$ cat config.mk
export PLATFORM = ihp-sg13g2
export DESIGN_NAME = node_tx_queue_flat
export DESIGN_NICKNAME = d
export VERILOG_FILES = /design/src/rtl/node_tx_queue_if.sv /design/src/rtl/node_tx_queue.sv /design/src/flat_wrapper.sv
export SDC_FILE = /design/constraint.sdc
export NUM_CORES = 1
export LEC_CHECK = 0
export BUFFER_PORTS_ARGS = -buffer_cell sg13g2_buf_2
export CAP_MARGIN = 20
export CORE_ASPECT_RATIO = 0.7
export CORE_MARGIN = 20
export CORE_UTILIZATION = 63
export DETAILED_ROUTE_END_ITERATION = 10
export GPL_ROUTABILITY_DRIVEN = 0
export GPL_TIMING_DRIVEN = 1
export PLACE_DENSITY = 0.95
export SYNTH_ARGS = -nofsm -noshare
export SYNTH_HDL_FRONTEND = slang
export SYNTH_SLANG_ARGS = --single-unit
$ cat constraint.sdc
create_clock -name Clk_R -period 3.9 [get_ports Clk_R]
set_input_delay 0.585 -clock Clk_R [delete_from_list [all_inputs] [get_ports Clk_R]]
set_output_delay 0.585 -clock Clk_R [all_outputs]
set_load 0.02 [all_outputs]
$ cat src/rtl/node_tx_queue_if.sv
// rtl/node_tx_queue_if.sv - core-side write and router-side presentation bundle for node_tx_queue
interface node_tx_queue_if;
  logic        Core_Wr_En;
  logic [28:0] Core_Wr_Data;
  logic        Core_Full;
  logic        Core_Overflow;
  logic [28:0] Packet_From_Node;
  logic        Packet_From_Node_Valid;
  logic        Core_Load_Ack;
  logic [7:0]  Sent_Count;
  logic        Timeout_Err;

  // Queue side: takes core writes and router acks, drives status and the head packet
  modport slave (
    input  Core_Wr_En,
    input  Core_Wr_Data,
    input  Core_Load_Ack,
    output Core_Full,
    output Core_Overflow,
    output Packet_From_Node,
    output Packet_From_Node_Valid,
    output Sent_Count,
    output Timeout_Err
  );

  // Driver side: core/router model that writes packets and acknowledges the head
  modport master (
    output Core_Wr_En,
    output Core_Wr_Data,
    output Core_Load_Ack,
    input  Core_Full,
    input  Core_Overflow,
    input  Packet_From_Node,
    input  Packet_From_Node_Valid,
    input  Sent_Count,
    input  Timeout_Err
  );
endinterface

$ cat src/rtl/node_tx_queue.sv
// rtl/node_tx_queue.sv - node transmit FIFO presenting its head to the router; optional NODE_TX_TYPE_CHECK_EN drops non-data packet types
module node_tx_queue #(
  parameter int DEPTH   = 4,
  parameter int TIMEOUT = 255
) (
  input  logic           Clk_R,
  input  logic           Rst,
  node_tx_queue_if.slave bus
);

  localparam int              PW          = (DEPTH > 1) ? $clog2(DEPTH) : 1;
  localparam int              CW          = PW + 1;
  localparam logic [CW-1:0]   DEPTH_C     = CW'(DEPTH);
  localparam logic [7:0]      STALL_LIMIT = 8'(TIMEOUT - 1);

  typedef enum logic [1:0] {
    IDLE    = 2'd0,
    PRESENT = 2'd1,
    GAP     = 2'd2
  } state_t;

  logic [28:0]   mem_q [DEPTH];
  logic [PW-1:0] rd_ptr_q, rd_ptr_d;
  logic [PW-1:0] wr_ptr_q, wr_ptr_d;
  logic [CW-1:0] count_q, count_d;
  state_t        state_q;
  logic          valid_q;
  logic [28:0]   pkt_q;
  logic          ovf_q;
  logic [7:0]    sent_q;
  logic [7:0]    stall_q;
  logic          err_q;

  logic          full;
  logic          type_ok;
  logic          wr_accept;
  logic          pop;

`ifdef NODE_TX_TYPE_CHECK_EN
  // Only DATA_C (010) and DATA_3 (001) packets may enter the queue
  assign type_ok = (bus.Core_Wr_Data[28:26] == 3'b010) ||
                   (bus.Core_Wr_Data[28:26] == 3'b001);
`else
  assign type_ok = 1'b1;
`endif

  // Full is judged on the registered count, so a same-cycle pop cannot make room for a write
  always_comb begin
    full      = (count_q == DEPTH_C);
    wr_accept = bus.Core_Wr_En && !full && type_ok;
    pop       = (state_q == PRESENT) && bus.Core_Load_Ack;
    wr_ptr_d  = wr_ptr_q + PW'(wr_accept);
    rd_ptr_d  = rd_ptr_q + PW'(pop);
    count_d   = count_q + CW'(wr_accept) - CW'(pop);
  end

  // Packet storage; contents beyond count are never read, so no reset is needed
  always_ff @(posedge Clk_R) begin
    if (wr_accept) begin
      mem_q[wr_ptr_q] <= bus.Core_Wr_Data;
    end
  end

  // Pointer and occupancy bookkeeping
  always_ff @(posedge Clk_R or posedge Rst) begin
    if (Rst) begin
      rd_ptr_q <= '0;
      wr_ptr_q <= '0;
      count_q  <= '0;
    end else begin
      rd_ptr_q <= rd_ptr_d;
      wr_ptr_q <= wr_ptr_d;
      count_q  <= count_d;
    end
  end

  // One-cycle drop indication for full-queue or rejected-type writes
  always_ff @(posedge Clk_R or posedge Rst) begin
    if (Rst) begin
      ovf_q <= 1'b0;
    end else begin
      ovf_q <= bus.Core_Wr_En && !wr_accept;
    end
  end

  // Presentation FSM: loads the head into the output register, holds it until acked, then idles one cycle
  always_ff @(posedge Clk_R or posedge Rst) begin
    if (Rst) begin
      state_q <= IDLE;
      valid_q <= 1'b0;
      pkt_q   <= '0;
      stall_q <= '0;
      sent_q  <= '0;
      err_q   <= 1'b0;
    end else begin
      case (state_q)
        IDLE: begin
          stall_q <= '0;
          if (count_q != '0) begin
            state_q <= PRESENT;
            valid_q <= 1'b1;
            pkt_q   <= mem_q[rd_ptr_q];
          end
        end
        PRESENT: begin
          if (bus.Core_Load_Ack) begin
            state_q <= GAP;
            valid_q <= 1'b0;
            pkt_q   <= '0;
            stall_q <= '0;
            if (sent_q != 8'hFF) begin
              sent_q <= sent_q + 8'd1;
            end
          end else if (stall_q < STALL_LIMIT) begin
            stall_q <= stall_q + 8'd1;
          end else begin
            // Head stays presented; the error is only reported
            err_q <= 1'b1;
          end
        end
        GAP: begin
          stall_q <= '0;
          if (count_q != '0) begin
            state_q <= PRESENT;
            valid_q <= 1'b1;
            pkt_q   <= mem_q[rd_ptr_q];
          end else begin
            state_q <= IDLE;
          end
        end
        default: begin
          state_q <= IDLE;
          valid_q <= 1'b0;
          pkt_q   <= '0;
          stall_q <= '0;
        end
      endcase
    end
  end

  assign bus.Core_Full              = full;
  assign bus.Core_Overflow          = ovf_q;
  assign bus.Packet_From_Node       = pkt_q;
  assign bus.Packet_From_Node_Valid = valid_q;
  assign bus.Sent_Count             = sent_q;
  assign bus.Timeout_Err            = err_q;

endmodule

$ cat src/flat_wrapper.sv
// flat-port wrapper written by rule: the top's interface ports become plain ports
module node_tx_queue_flat 
#(
  parameter int DEPTH   = 4,
  parameter int TIMEOUT = 255
)
  (Clk_R, Rst, bus_Core_Wr_En, bus_Core_Wr_Data, bus_Core_Load_Ack, bus_Core_Full, bus_Core_Overflow, bus_Packet_From_Node, bus_Packet_From_Node_Valid, bus_Sent_Count, bus_Timeout_Err);
  node_tx_queue_if bus_i ();
  input  logic Clk_R;
  input  logic Rst;
  input wire logic [$bits(bus_i.Core_Wr_En)-1:0] bus_Core_Wr_En;
  input wire logic [$bits(bus_i.Core_Wr_Data)-1:0] bus_Core_Wr_Data;
  input wire logic [$bits(bus_i.Core_Load_Ack)-1:0] bus_Core_Load_Ack;
  output wire logic [$bits(bus_i.Core_Full)-1:0] bus_Core_Full;
  output wire logic [$bits(bus_i.Core_Overflow)-1:0] bus_Core_Overflow;
  output wire logic [$bits(bus_i.Packet_From_Node)-1:0] bus_Packet_From_Node;
  output wire logic [$bits(bus_i.Packet_From_Node_Valid)-1:0] bus_Packet_From_Node_Valid;
  output wire logic [$bits(bus_i.Sent_Count)-1:0] bus_Sent_Count;
  output wire logic [$bits(bus_i.Timeout_Err)-1:0] bus_Timeout_Err;
  assign bus_i.Core_Wr_En = bus_Core_Wr_En;
  assign bus_i.Core_Wr_Data = bus_Core_Wr_Data;
  assign bus_i.Core_Load_Ack = bus_Core_Load_Ack;
  assign bus_Core_Full = bus_i.Core_Full;
  assign bus_Core_Overflow = bus_i.Core_Overflow;
  assign bus_Packet_From_Node = bus_i.Packet_From_Node;
  assign bus_Packet_From_Node_Valid = bus_i.Packet_From_Node_Valid;
  assign bus_Sent_Count = bus_i.Sent_Count;
  assign bus_Timeout_Err = bus_i.Timeout_Err;
  node_tx_queue #(.DEPTH(DEPTH), .TIMEOUT(TIMEOUT)) u_core (.Clk_R(Clk_R), .Rst(Rst), .bus(bus_i));
endmodule
==> results.txt, run 1 <==
The flow ran to the end, but the final reports show violations. The checks that failed: max-fanout violations. The worst hold path belongs to the class flip-flop to flip-flop.

The Metal3 track utilization from global routing is 14.8%. TritonCTS built the clock tree. The final-report hold violation count came out at 0. The buffers inserted during post-CTS setup optimization is 0. The largest fanout on the critical path is 7. The cell taking the most area after synthesis is sg13g2_dfrbpq_1. The top-area cell type share of the netlist area came out at 61.8%. The max-fanout violation count came out at 1. On the worst path, the slowest cell contributes a delay of 0.41 ns. The share of total power in sequential cells came out at 51.2%. The transition time at the pin with the least slew margin came out at 0.490 ns. In this design, the critical path's most frequently occurring cell is sg13g2_buf_1. The number of clock buffers added by TritonCTS is 49. The number of buffers inserted by hold repair at cts is 0. The kind of cell adding the most delay to the critical path is buffers and inverters. The net switching component of the power came out at 1.68 mW.

The share of total power in the clock network came out at 23.8%. In this run the deepest clock path goes through 3 buffers. Across the run, the number of max-cap violations was 0.

The mapped netlist covers 0.0137 mm². The number of max-slew violations in the final report was 0. The die is 163 µm tall. The total number of nets in the final design is 797. After synthesis, the netlist uses 30 different library cells. After synthesis, the cell types taking the most area are sg13g2_dfrbpq_1 62%, sg13g2_mux2_1 16%, sg13g2_mux4_1 8.1%, sg13g2_a21o_1 2.9%, sg13g2_nor2b_1 2.2%. In this run the static leakage power is 398 nW.

The max-slew headroom at the worst pin came out at 80.5%. The global-route congestion overflow total is 0. The portion of total power attributed to combinational logic is 25.0%.

The number of detailed-route iterations in the first pass came out at 4. The startpoint identified for the worst hold timing path is u_core.bus.Timeout_Err$_DFFE_PP0P_. The number of port buffers is 73.

The wire length on Metal4 is 898 µm. After floorplanning, the core was divided into 31 placement rows. The floorplan core area is 0.0206 mm². The busiest metal layer after global routing is Metal2. The worst-case IR drop observed on VDD is 2.43 mV. Cells fill 81.1% of the core in the end.

The count of nets left with antenna violations once routing finished came out at 0. Walking the worst path, the cells encountered are nand2b_1, o21ai_1, or3_1, buf_1, buf_1, buf_1, mux2_1. In this run the clock root is driven by a sg13g2_buf_8. By instance count, the leading cell after synthesis is sg13g2_dfrbpq_1. After clock tree synthesis, the clock-pin slew on the worst setup and hold paths is 0.03 ns. The count of fill cells added during filler insertion came out at 628. The synthesis-to-finish area growth came out at 22.0%. The initial cell density of the core came out at 66.5%.

Setup repair after global routing left no endpoint under its margin. Of the total power, the share spent switching nets is 22.2%. The first-pass GRT wire length is 39.4 mm. The total global-route track usage is 9.75%.

STA classifies the critical path endpoint as a flip-flop. Sequential cells were found to cover 61.8% of the synthesized design area. The data required time at the worst endpoint came out at 4.15 ns. The initial antenna violation count came to 0. After detailed routing, the number of remaining DRC violations is 0.

Gates resized during post-CTS repair numbered 0. Between clock sinks in the finished design, the worst skew comes to 0.00961 ns. Setup violations remaining at the end of the flow were counted as 0. The Metal2 routing resource usage after global routing came out at 25.3%.

The post-route minimum period is 2.11 ns. The internal power contribution came out at 5.88 mW. 0 antenna diodes ended up in the layout.

The clock drives 173 sinks. Summed over all nets, wire length on Metal3 after detailed routing comes to 10.7 mm. The Metal2 layer wirelength in the final routing is 13.8 mm.

The detail-routed net length per standard cell is 32.7 µm. Cells with a size suffix above 1 make up 16.0% of the layout. The well tap count came out at 0.

For this block, the initial DRC count from the detailed router was 319. Power spread over the standard cell area amounts to 452 mW/mm². The critical path starts at u_core.count_q[2]$_DFF_PP0_. The fraction of Metal4 tracks used by global routing is 0.269%. The share of the cycle needed by the critical path after routing came out at 54.0%. The maximum number of pins on one net before global-route repair is 17. Among all stages on the critical path, the largest delay is contributed by sg13g2_o21ai_1. The count of pins on the block boundary is 74. The nature of the critical path startpoint is a flip-flop.

The synthesized design contains 173 register bits. For this run, the leading register cell type out of synthesis is sg13g2_dfrbpq_1. In the routed layout, each cell is associated on average with a via count of 6.33. The commonest cells after synthesis are 173 x sg13g2_dfrbpq_1, 120 x sg13g2_mux2_1, 33 x sg13g2_nor2b_1.

The via count of the first global-routing pass is 5,309. The setup path with the least slack is of type flip-flop to flip-flop. The die covers 0.0354 mm². The post-synthesis cell count came out at 513. The placed cell count came out at 713.

After synthesis, the mean cell area works out to 26.7 µm². The insertion delay of the later-clocked pin in the worst-skew pair is 0.37 ns. For the worst setup path, the data arrival time is 2.35 ns. The floorplan step set the die width to 216 µm. Once layout is complete, the cells apart from fillers number 775. The final total negative setup slack is 0 ns.

The total number of vias is 4,908. The number of H-tree levels came out at 5. The startpoint identified for the worst register-to-register timing path is u_core.count_q[2]$_DFF_PP0_. The critical path contains buffers and inverters numbering 3 combined. The overall power consumption came out at 7.56 mW. The total number of yosys warnings came out at 1.

The half-perimeter wire length of the detailed placement result came out at 17.5 mm. The top achievable clock speed came out at 0.475 GHz. The wire length after detailed routing is 25.4 mm.
-- placed cells by master, fill, tap and decap left out, drive strengths merged, types with 3 or more instances in the layout --
master and n:
dfrbpq 173, buf 166, mux2 120, tiehi 116, nor2b 33, a21o 31, mux4 29, inv 22
nor2 13, nand2 9, o21ai 9, a21oi 8, nor3 7, nand3 6, nand4 5, xnor2 5
nand2b 4, or2 4, and4 3
-- power by group through the flow --
| stage | clock (mW) | combinational (mW) | sequential (mW) |
|---|---|---|---|
| after global placement | 0 | 1.78 | 3.82 |
| after floorplan | 0 | 1.43 | 3.81 |
| after global routing | 1.89 | 2.02 | 3.92 |
| after detailed placement | 0 | 1.84 | 3.87 |
| final | 1.80 | 1.89 | 3.87 |
| after CTS | 1.81 | 1.90 | 3.86 |
-- flip-flops by register name, indices dropped and copies added, names as in the netlist --
| signal | flops |
|---|---|
| u_core.mem_q | 116 |
| u_core.bus.Packet_From_Node | 29 |
| u_core.bus.Sent_Count | 8 |
| u_core.stall_q | 8 |
| u_core.count_q | 3 |
| u_core.rd_ptr_q | 2 |
| u_core.state_q | 2 |
| u_core.wr_ptr_q | 2 |
| u_core.bus.Core_Overflow | 1 |
| u_core.bus.Packet_From_Node_Valid | 1 |
| u_core.bus.Timeout_Err | 1 |
-- worst paths after layout --
| check | end | slack, ns | cells after the start |
|---|---|---|---|
| max | u_core.mem_q[3][13]$_DFFE_PP_ | 1.79 | 7 |
| min | u_core.bus.Timeout_Err$_DFFE_PP0P_ | 0.30 | 1 |
| max reg2reg | u_core.mem_q[3][13]$_DFFE_PP_ | 1.79 | 7 |
| min reg2reg | u_core.bus.Timeout_Err$_DFFE_PP0P_ | 0.30 | 1 |
| max in group asynchronous | u_core.bus.Packet_From_Node[2]$_DFFE_PP0P_ | 2.42 | 5 |
| min in group asynchronous | u_core.stall_q[6]$_DFFE_PP0P_ | 0.57 | 2 |
-- through the flow --
stage	setup slack [ns]	hold WS, ns	cell area (µm²)
6_report	1.79	0.303	16700
5_1_grt	1.67	0.315	16700
4_1_cts	1.81	0.306	16700
3_5_place_dp	1.71	0.277	15200
3_3_place_gp	1.79	0.271	15200
2_1_floorplan	2.11	0.272	14600
-- routing by layer --
| layer | vias up | part of all wire (%) |
|---|---|---|
| Metal5 | - | 0.032 |
| Metal4 | 3 | 3.5 |
| Metal3 | 148 | 42 |
| Metal2 | 2338 | 54 |
| Metal1 | 2419 | - |
-- cell families (layout without fill, tap and decap cells) --
| kind of cell | Yosys count | in the layout | share of synthesized area [%] |
|---|---|---|---|
| XOR/XNOR | 7 | 7 | 0.741 |
| AND/OR/NAND/NOR | 93 | 93 | 6.35 |
| flip-flops | 173 | 173 | 61.8 |
| buffers and inverters | 41 | 188 | 3.08 |
| AO/OA/AOI/OAI | 49 | 49 | 4.07 |
| other | 1 | 116 | 0.0529 |
| multiplexers | 149 | 149 | 23.9 |
-- worst reg2reg max path: stages, from the launching register on --
cell and delay, ns:
sg13g2_dfrbpq_1 0.24, sg13g2_nand2b_1 0.11, sg13g2_o21ai_1 0.41, sg13g2_or3_1 0.30, sg13g2_buf_1 0.23, sg13g2_buf_1 0.26
sg13g2_buf_1 0.23, sg13g2_mux2_1 0.21
-- final cells by class --
cell class / count / area, µm² / area share (%)
Clock buffer: 49 / 1500 / 8.99
Clock inverter: 13 / 70.8 / 0.423
Inverter: 9 / 49.0 / 0.293
Multi-Input combinational cell: 298 / 4810 / 28.8
Sequential cell: 173 / 8480 / 50.6
Tie cell: 116 / 842 / 5.03
Timing Repair Buffer: 117 / 982 / 5.87
Note: power is estimated with default switching activity, not from simulation.
==> run 2, diff against run 1 <==
--- a/config.mk
+++ b/config.mk
@@ -9,11 +9,11 @@
 export CAP_MARGIN = 20
 export CORE_ASPECT_RATIO = 0.7
 export CORE_MARGIN = 20
-export CORE_UTILIZATION = 63
+export CORE_UTILIZATION = 58
 export DETAILED_ROUTE_END_ITERATION = 10
 export GPL_ROUTABILITY_DRIVEN = 0
 export GPL_TIMING_DRIVEN = 1
-export PLACE_DENSITY = 0.95
+export PLACE_DENSITY = 0.88
 export SYNTH_ARGS = -nofsm -noshare
 export SYNTH_HDL_FRONTEND = slang
 export SYNTH_SLANG_ARGS = --single-unit
==> constraint.sdc (replaced) <==
create_clock -name Clk_R -period 2.1 [get_ports Clk_R]
set_input_delay 0.315 -clock Clk_R [delete_from_list [all_inputs] [get_ports Clk_R]]
set_output_delay 0.315 -clock Clk_R [all_outputs]
set_load 0.02 [all_outputs]
==> run 2 against run 1 <==
  * Cell area grew 0.30%
  * Routed wire length down 4.2%
  * Worst setup slack got worse by 1.3 ns
  * Global-route usage down 1.1 points
  * Critical path depth fell by 1
  * The flow still finishes with violations (max-fanout violations)
  * Utilization is 7.7 points lower
  * Largest power group unchanged
  * Sequential share of layout area fell by 0.15 points
  * Non-clock buffer count rose by 4
  * Largest cell class unchanged
  * Clock power up 86%
==> results.txt, run 2 (synthesized netlist as in run 1, its figures left out) <==
The startpoint identified for the worst register-to-register timing path is u_core.count_q[2]$_DFF_PP0_. The number of H-tree levels came out at 5. The number of buffer and inverter instances along the worst setup path came out at 2. The signal on the critical path passes through nand2b_1, o21ai_1, nand3b_1, buf_2, buf_1, mux2_1. The run finished, with violations left. The worst-case clock buffer depth came out at 3. The total number of nets in the final design is 801. The number of max-slew violations in the final report came out at 0. The CTS clock-pin slew for the worst setup and hold paths came out at 0.03 ns. STA puts the critical path data required time at 2.34 ns. The max-fanout violation count came out at 1. The tightest min-delay check is of the input pin to flip-flop type.

For this configuration, the core starts out at a cell density of 60.0%. The number of cells on the worst reg-to-reg path is 6. The arrival time reported for the critical path endpoint is 1.88 ns. The number of flip-flops in the largest register came out at 116. The transition time at the pin with the least slew margin came out at 0.426 ns. The worst setup path is launched from a flip-flop. In the layout the commonest cells are 173 x sg13g2_dfrbpq_1, 120 x sg13g2_mux2_1, 116 x sg13g2_tiehi.

The worst setup path is captured at a flip-flop. For this design, the sink count on the clock tree is 173. For this block, the routed nets add up to 24.3 mm of wire. The count of pins on the block boundary is 74. The critical path is of the flip-flop to flip-flop type. The routed design uses 10.5 mm of Metal3 wire. The post-cts repair resize count came out at 0. The worst reg2reg path endpoint is u_core.mem_q[0][6]$_DFFE_PP_.

Counting the buffers created by CTS gives 49. The total leakage power is 531 nW. In the final layout, the share of cells above drive strength 1 is 17.1%. The kind of cell adding the most delay to the critical path is buffers and inverters. Setup repair after global routing left no endpoint under its margin. The launch point of the worst path is u_core.count_q[2]$_DFF_PP0_. The synthesis-to-finish area growth came out at 22.4%. The final-report hold violation count came out at 0.

In this run the core area contains 33 standard-cell rows. The setup slack on the worst flop-to-flop path came out at 0.47 ns. Summed over all failing endpoints, the final setup total negative slack is 0 ns. The number of detailed-route iterations in the first pass came out at 4. The initial antenna violation count came to 0.

The antenna cell count is 0. The maximum vdd drop is 9.95 mV. The slowest stage of the critical path belongs to the cell sg13g2_o21ai_1. The global-route congestion overflow total is 0. Global routing used 8.68% of the available tracks across all layers. The power per cell area came out at 833 mW/mm². Leaving out fill and tap cells, the most frequent cell in the layout is sg13g2_dfrbpq_1. Clock latency on the worst-skew pair, taken at its later pin, is 0.38 ns.

The final reports fail on max-fanout violations. After floorplanning, the core was sized to cover 0.0229 mm². Ranked by flip-flop count, first place goes to u_core.mem_q. TritonCTS built the clock tree.

The first routing iteration left 246 violations. The number of buffers inserted by hold repair at cts came out at 0. The tree is rooted in a sg13g2_buf_8. The maximum number of pins on one net before global-route repair is 17.

The detail-routed net length per standard cell came out at 31.2 µm. Detailed placement finished with a half-perimeter wire length of 17.4 mm. The total number of vias came out at 4,702.

The top achievable clock speed is 0.612 GHz. The average vias per placed instance came out at 6.04. The buffers inserted during post-CTS setup optimization came out at 0. The Metal2 layer wirelength in the final routing is 13.1 mm. The floorplan step defined a die boundary enclosing 0.0378 mm². The count of nets left with antenna violations once routing finished came out at 0.

The tightest hold margin is 0.142 ns. Between clock sinks in the finished design, the worst skew comes to 0.0105 ns. Input and output buffers added on the ports amount to 73. Routed signal wires occupy layers up through Metal4. The via count of the first global-routing pass is 5,124. The startpoint of the lowest-slack hold path is bus_Core_Wr_En. The wire length on Metal4 is 724 µm.

The first global-routing pass estimated 37.3 mm of wire. After filler insertion, the fill cell instance count of the layout stands at 839. On the worst path, the slowest cell contributes a delay of 0.36 ns. For the finished layout, the period the worst path requires is 1.63 ns. The number of maximum-capacitance violations is 0. The final-report setup violation count is 0. The height of the chip is 169 µm. The well tap count came out at 0. The post-detailed-route DRC marker count is 0.

The end of the worst hold path is u_core.bus.Core_Overflow$_DFF_PP0_. The max-slew headroom at the worst pin is 83.0%. After layout, the worst path uses 77.8% of the clock period. In this run the worst path has a maximum fanout of 8. The hold path depth is 2.

The overall die width came out at 224 µm.
[run 2: how the worst max path moves through the flow]
stage,to,slack (ns),cells past startpoint
4_1_cts,u_core.mem_q[0][6]$_DFFE_PP_,0.47,6
6_report,u_core.mem_q[0][6]$_DFFE_PP_,0.47,6
5_1_grt,u_core.mem_q[0][0]$_DFFE_PP_,0.35,6
3_5_place_dp,u_core.mem_q[0][6]$_DFFE_PP_,0.47,6
3_3_place_gp,u_core.mem_q[0][7]$_DFFE_PP_,0.56,6
2_1_floorplan,u_core.bus.Core_Overflow$_DFF_PP0_,0.58,1
[run 2: routing by layer]
metal | track usage (%) | up-vias
Metal1 | - | 2426
Metal4 | 0.330 | 0
Metal5 | 0 | -
Metal2 | 21.6 | 2172
Metal3 | 13.8 | 104
[run 2: worst reg2reg max path: cells and delay by family (launching register included)]
family | cells | stage delay [ns]
simple gates | 2 | 0.28
compound gates | 1 | 0.36
mux | 1 | 0.23
buf+inv | 2 | 0.42
flops | 1 | 0.22
[run 2: layout make-up]
cell class	instances	area [µm²]	share of cell area [%]
Multi-Input combinational cell	298	4810	28.7
Inverter	9	49.0	0.292
Clock inverter	13	70.8	0.422
Clock buffer	49	1500	8.96
Tie cell	116	842	5.02
Sequential cell	173	8480	50.5
Timing Repair Buffer	121	1030	6.15
[run 2: per-stage QoR]
stage	cell area, µm²	worst slack, ns	power (mW)	utilization [%]	instances
6_report	16800	0.467	14.0	73.4	779
5_1_grt	16800	0.351	14.5	73.4	779
4_1_cts	16800	0.473	14.0	73.4	779
3_5_place_dp	15200	0.470	10.6	66.5	717
3_3_place_gp	15200	0.562	10.4	66.5	717
2_1_floorplan	14600	0.578	9.73	-	628
[run 2: report_power, final]
part	total (mW)	switching, mW	internal, mW
combinational	3.46	1.35	2.11
clock	3.35	1.07	2.28
sequential	7.17	0.626	6.55
==> run 3, diff against run 2 <==
--- a/config.mk
+++ b/config.mk
@@ -9,11 +9,11 @@
 export CAP_MARGIN = 20
 export CORE_ASPECT_RATIO = 0.7
 export CORE_MARGIN = 20
-export CORE_UTILIZATION = 58
+export CORE_UTILIZATION = 53
 export DETAILED_ROUTE_END_ITERATION = 10
 export GPL_ROUTABILITY_DRIVEN = 0
 export GPL_TIMING_DRIVEN = 1
-export PLACE_DENSITY = 0.88
+export PLACE_DENSITY = 0.85
 export SYNTH_ARGS = -nofsm -noshare
 export SYNTH_HDL_FRONTEND = slang
 export SYNTH_SLANG_ARGS = --single-unit
==> constraint.sdc (replaced) <==
create_clock -name Clk_R -period 1.45 [get_ports Clk_R]
set_input_delay 0.2175 -clock Clk_R [delete_from_list [all_inputs] [get_ports Clk_R]]
set_output_delay 0.2175 -clock Clk_R [all_outputs]
set_load 0.02 [all_outputs]
==> run 3 against run 2 <==
  * The run still ends with max-fanout violations unresolved
  * Utilization is 4.4 points lower
  * Maximum frequency is 24% higher
  * Via count is 1.6% lower
  * Sequential share of layout area is 0.73 points lower
  * Sequential power is 44% higher
  * Count of clock-buffer cells in the layout stayed put
  * Critical path depth is 1 higher
  * Flip-flop and latch count stayed put
  * Hold slack worse by 0.095 ns
  * Cell area is 1.5% higher
  * Clock power is 45% higher
  * Largest power group unchanged
==> results.txt, run 3 (synthesized netlist as in run 1, its figures left out) <==
The number of buffer and inverter instances along the worst setup path is 3. The first global-routing pass estimated 36.5 mm of wire. Detailed routing placed a total of 10.2 mm of wire on Metal3. Of the available clock period, the critical path in the final layout requires 91.2%.

The number of flip-flops in the largest register is 116. The well tap count came out at 0. The net count of the finished layout is 817. The post-route minimum period came out at 1.32 ns. In the layout the commonest cells are 173 x sg13g2_dfrbpq_1, 120 x sg13g2_mux2_1, 116 x sg13g2_tiehi. In this run, CTS created clock tree buffers numbering 49.

The maximum number of pins on one net before global-route repair came out at 17. The max-slew headroom at the worst pin came out at 85.9%. The antenna cell count is 0. The CTS tree is built. The count of nets left with antenna violations after detail routing came out at 0. The number of H-tree levels came out at 5. The initial utilization of the core area, before any placement, comes to 55.6%. The analysis attributes to net switching a power of 4.39 mW. The arrival time reported for the critical path endpoint is 1.57 ns.

The run finished, with violations left. The height of the chip is 175 µm. The final reports fail on max-fanout violations. In this run the power density over the cells is 1200 mW/mm². The setup clock skew after layout came out at 0.00718 ns. For this block, wires on Metal2 add up to 13.0 mm. The share of total power in the clock network came out at 23.8%. The clock tree root buffer cell is sg13g2_buf_8. The internal power contribution came out at 16.0 mW. The portion of total power attributed to combinational logic came out at 25.5%. The data required time at the worst endpoint is 1.70 ns. The post-detailed-route DRC marker count is 0. The number of max-slew violations in the final report is 0. The worst setup path is launched from a flip-flop. The via count of the first global-routing pass came out at 5,100. The maximum vdd drop came out at 11.4 mV. The die covers 0.0406 mm².

The category of the worst setup path capture point is a flip-flop. The floorplan core area is 0.0247 mm². Summing all non-filler instances in the final layout gives an area of 0.0170 mm². Setup repair after global routing left no endpoint under its margin. Summed over all nets, wire length on Metal4 after detailed routing comes to 350 µm.

Net switching is 21.6% of the power. The count of routing violations after the opening detailed-route iteration is 197. The largest fanout on the critical path came out at 8. The final-report setup violation count is 0.

Global routing used 7.75% of the available tracks. For this block, the routed nets add up to 23.6 mm of wire. The half-perimeter wire length of the detailed placement result came out at 17.4 mm. Hold is met by 0.0472 ns. The filler cells instantiated in the layout total 1,004.

The share of post-route cells with drive strength above 1 is 19.6%. The critical path goes through buf_1, nor3_1, or2_1, buf_2, buf_8, nor2b_1, a21o_1. Clock-pin slew was measured on the worst setup and hold paths at 0.03 ns. The max-fanout violation count came out at 1. On the critical path, the stage with the largest delay is an instance of sg13g2_or2_1. The post-placement cell area is 0.0154 mm². The worst-case clock buffer depth came out at 3. The worst hold path belongs to the class input pin to flip-flop. The insertion delay of the later-clocked pin in the worst-skew pair is 0.37 ns. Row generation in the floorplan step produced 34 rows. The global-route congestion overflow total is 0. The die is 232 µm wide. The count of pins on the block boundary came out at 74. The total leakage power is 627 nW. The final-report hold violation count is 0. For the final routed database, the setup TNS stands at 0 ns.

The initial antenna violation count is 0. Ranked by flip-flop count, first place goes to u_core.mem_q. The number of port buffers came out at 73. The number of maximum-capacitance violations came out at 0. The maximum single-stage delay on the critical path came out at 0.25 ns.

Sequential cells burn 50.7% of the power. The top achievable clock speed came out at 0.757 GHz. Dividing the detail-routed wire length by the instance count gives 29.7 µm.

The synthesis-to-finish area growth is 24.2%. The number of sinks driven by the clock tree is 173. The first TritonRoute pass finished after 4 iterations. The total number of vias is 4,629. The kind of cell adding the most delay to the critical path is simple AND/OR/NAND/NOR gates. At the pin with the least slew margin, the transition time is 0.354 ns.

Leaving out fill and tap cells, the most frequent cell in the layout is sg13g2_dfrbpq_1. By startpoint and endpoint, the worst setup path is classified as flip-flop to flip-flop. Dividing the detail-routed via count by the number of cells gives 5.82.
==> run 3: cell types whose count changed in the layout (fill, tap and decap cells not counted), sizes merged <==
cell	change
buf	+16
==> run 3: power groups by stage <==
stage / Combinational (mW) / Sequential, mW / Clock [mW]
2_1_floorplan: 3.86 / 10.2 / 0
3_3_place_gp: 4.97 / 10.3 / 0
3_5_place_dp: 5.12 / 10.4 / 0
4_1_cts: 5.19 / 10.3 / 4.88
5_1_grt: 5.58 / 10.5 / 5.09
6_report: 5.19 / 10.3 / 4.85
==> run 3: cell type report <==
| cell class | instances | area [µm²] | share of cell area (%) |
|---|---|---|---|
| Tie cell | 116 | 842 | 4.94 |
| Timing Repair Buffer | 137 | 1280 | 7.50 |
| Sequential cell | 173 | 8480 | 49.8 |
| Multi-Input combinational cell | 298 | 4820 | 28.3 |
| Clock inverter | 13 | 70.8 | 0.415 |
| Inverter | 9 | 49.0 | 0.288 |
| Clock buffer | 49 | 1500 | 8.83 |
==> run 3: worst paths after layout <==
path / slack [ns] / cells after the start / to / startpoint
setup / recovery: 0.13 / 7 / u_core.bus.Packet_From_Node[26]$_DFFE_PP0P_ / u_core.count_q[0]$_DFF_PP0_
hold / removal: 0.05 / 2 / u_core.bus.Core_Overflow$_DFF_PP0_ / bus_Core_Wr_En
setup reg to reg: 0.13 / 7 / u_core.bus.Packet_From_Node[26]$_DFFE_PP0P_ / u_core.count_q[0]$_DFF_PP0_
hold reg to reg: 0.29 / 1 / u_core.bus.Timeout_Err$_DFFE_PP0P_ / u_core.bus.Timeout_Err$_DFFE_PP0P_
max in group asynchronous: 0.84 / 3 / u_core.bus.Packet_From_Node[16]$_DFFE_PP0P_ / Rst
min in group asynchronous: 0.26 / 2 / u_core.bus.Packet_From_Node[23]$_DFFE_PP0P_ / Rst
==> run 3: layer usage <==
layer | GRT usage (%) | part of all wire (%) | vias up
Metal4 | 0.0323 | 1.5 | 0
Metal2 | 19.3 | 55 | 2095
Metal5 | 0 | 0 | -
Metal3 | 12.4 | 43 | 69
Metal1 | - | - | 2465
==> run 3: worst reg2reg max path, stage by stage (launching register included) <==
cell and delay [ns]:
sg13g2_dfrbpq_1 0.17, sg13g2_buf_1 0.13, sg13g2_nor3_1 0.19, sg13g2_or2_1 0.25, sg13g2_buf_2 0.21, sg13g2_buf_8 0.12, sg13g2_nor2b_1 0.04, sg13g2_a21o_1 0.11
==> run 3: timing repair <==
| item | CTS | global route |
|---|---|---|
| pin swaps | 0 | 2 |
| setup buffers | 2 | 4 |
| endpoints found under the setup margin | 5 | 45 |
| gates resized for setup | 0 | 4 |
| hold buffers | 0 | 0 |
==> run 3: stage by stage <==
step	total power, mW	setup slack [ns]	util, %	instances
after floorplan	14.1	0.0254	-	628
after global placement	15.2	0.0910	62.3	727
after detailed placement	15.5	0.00997	62.3	727
after CTS	20.4	0.0492	68.7	791
after global routing	21.1	0.00777	69.0	795
final	20.4	0.128	69.0	795
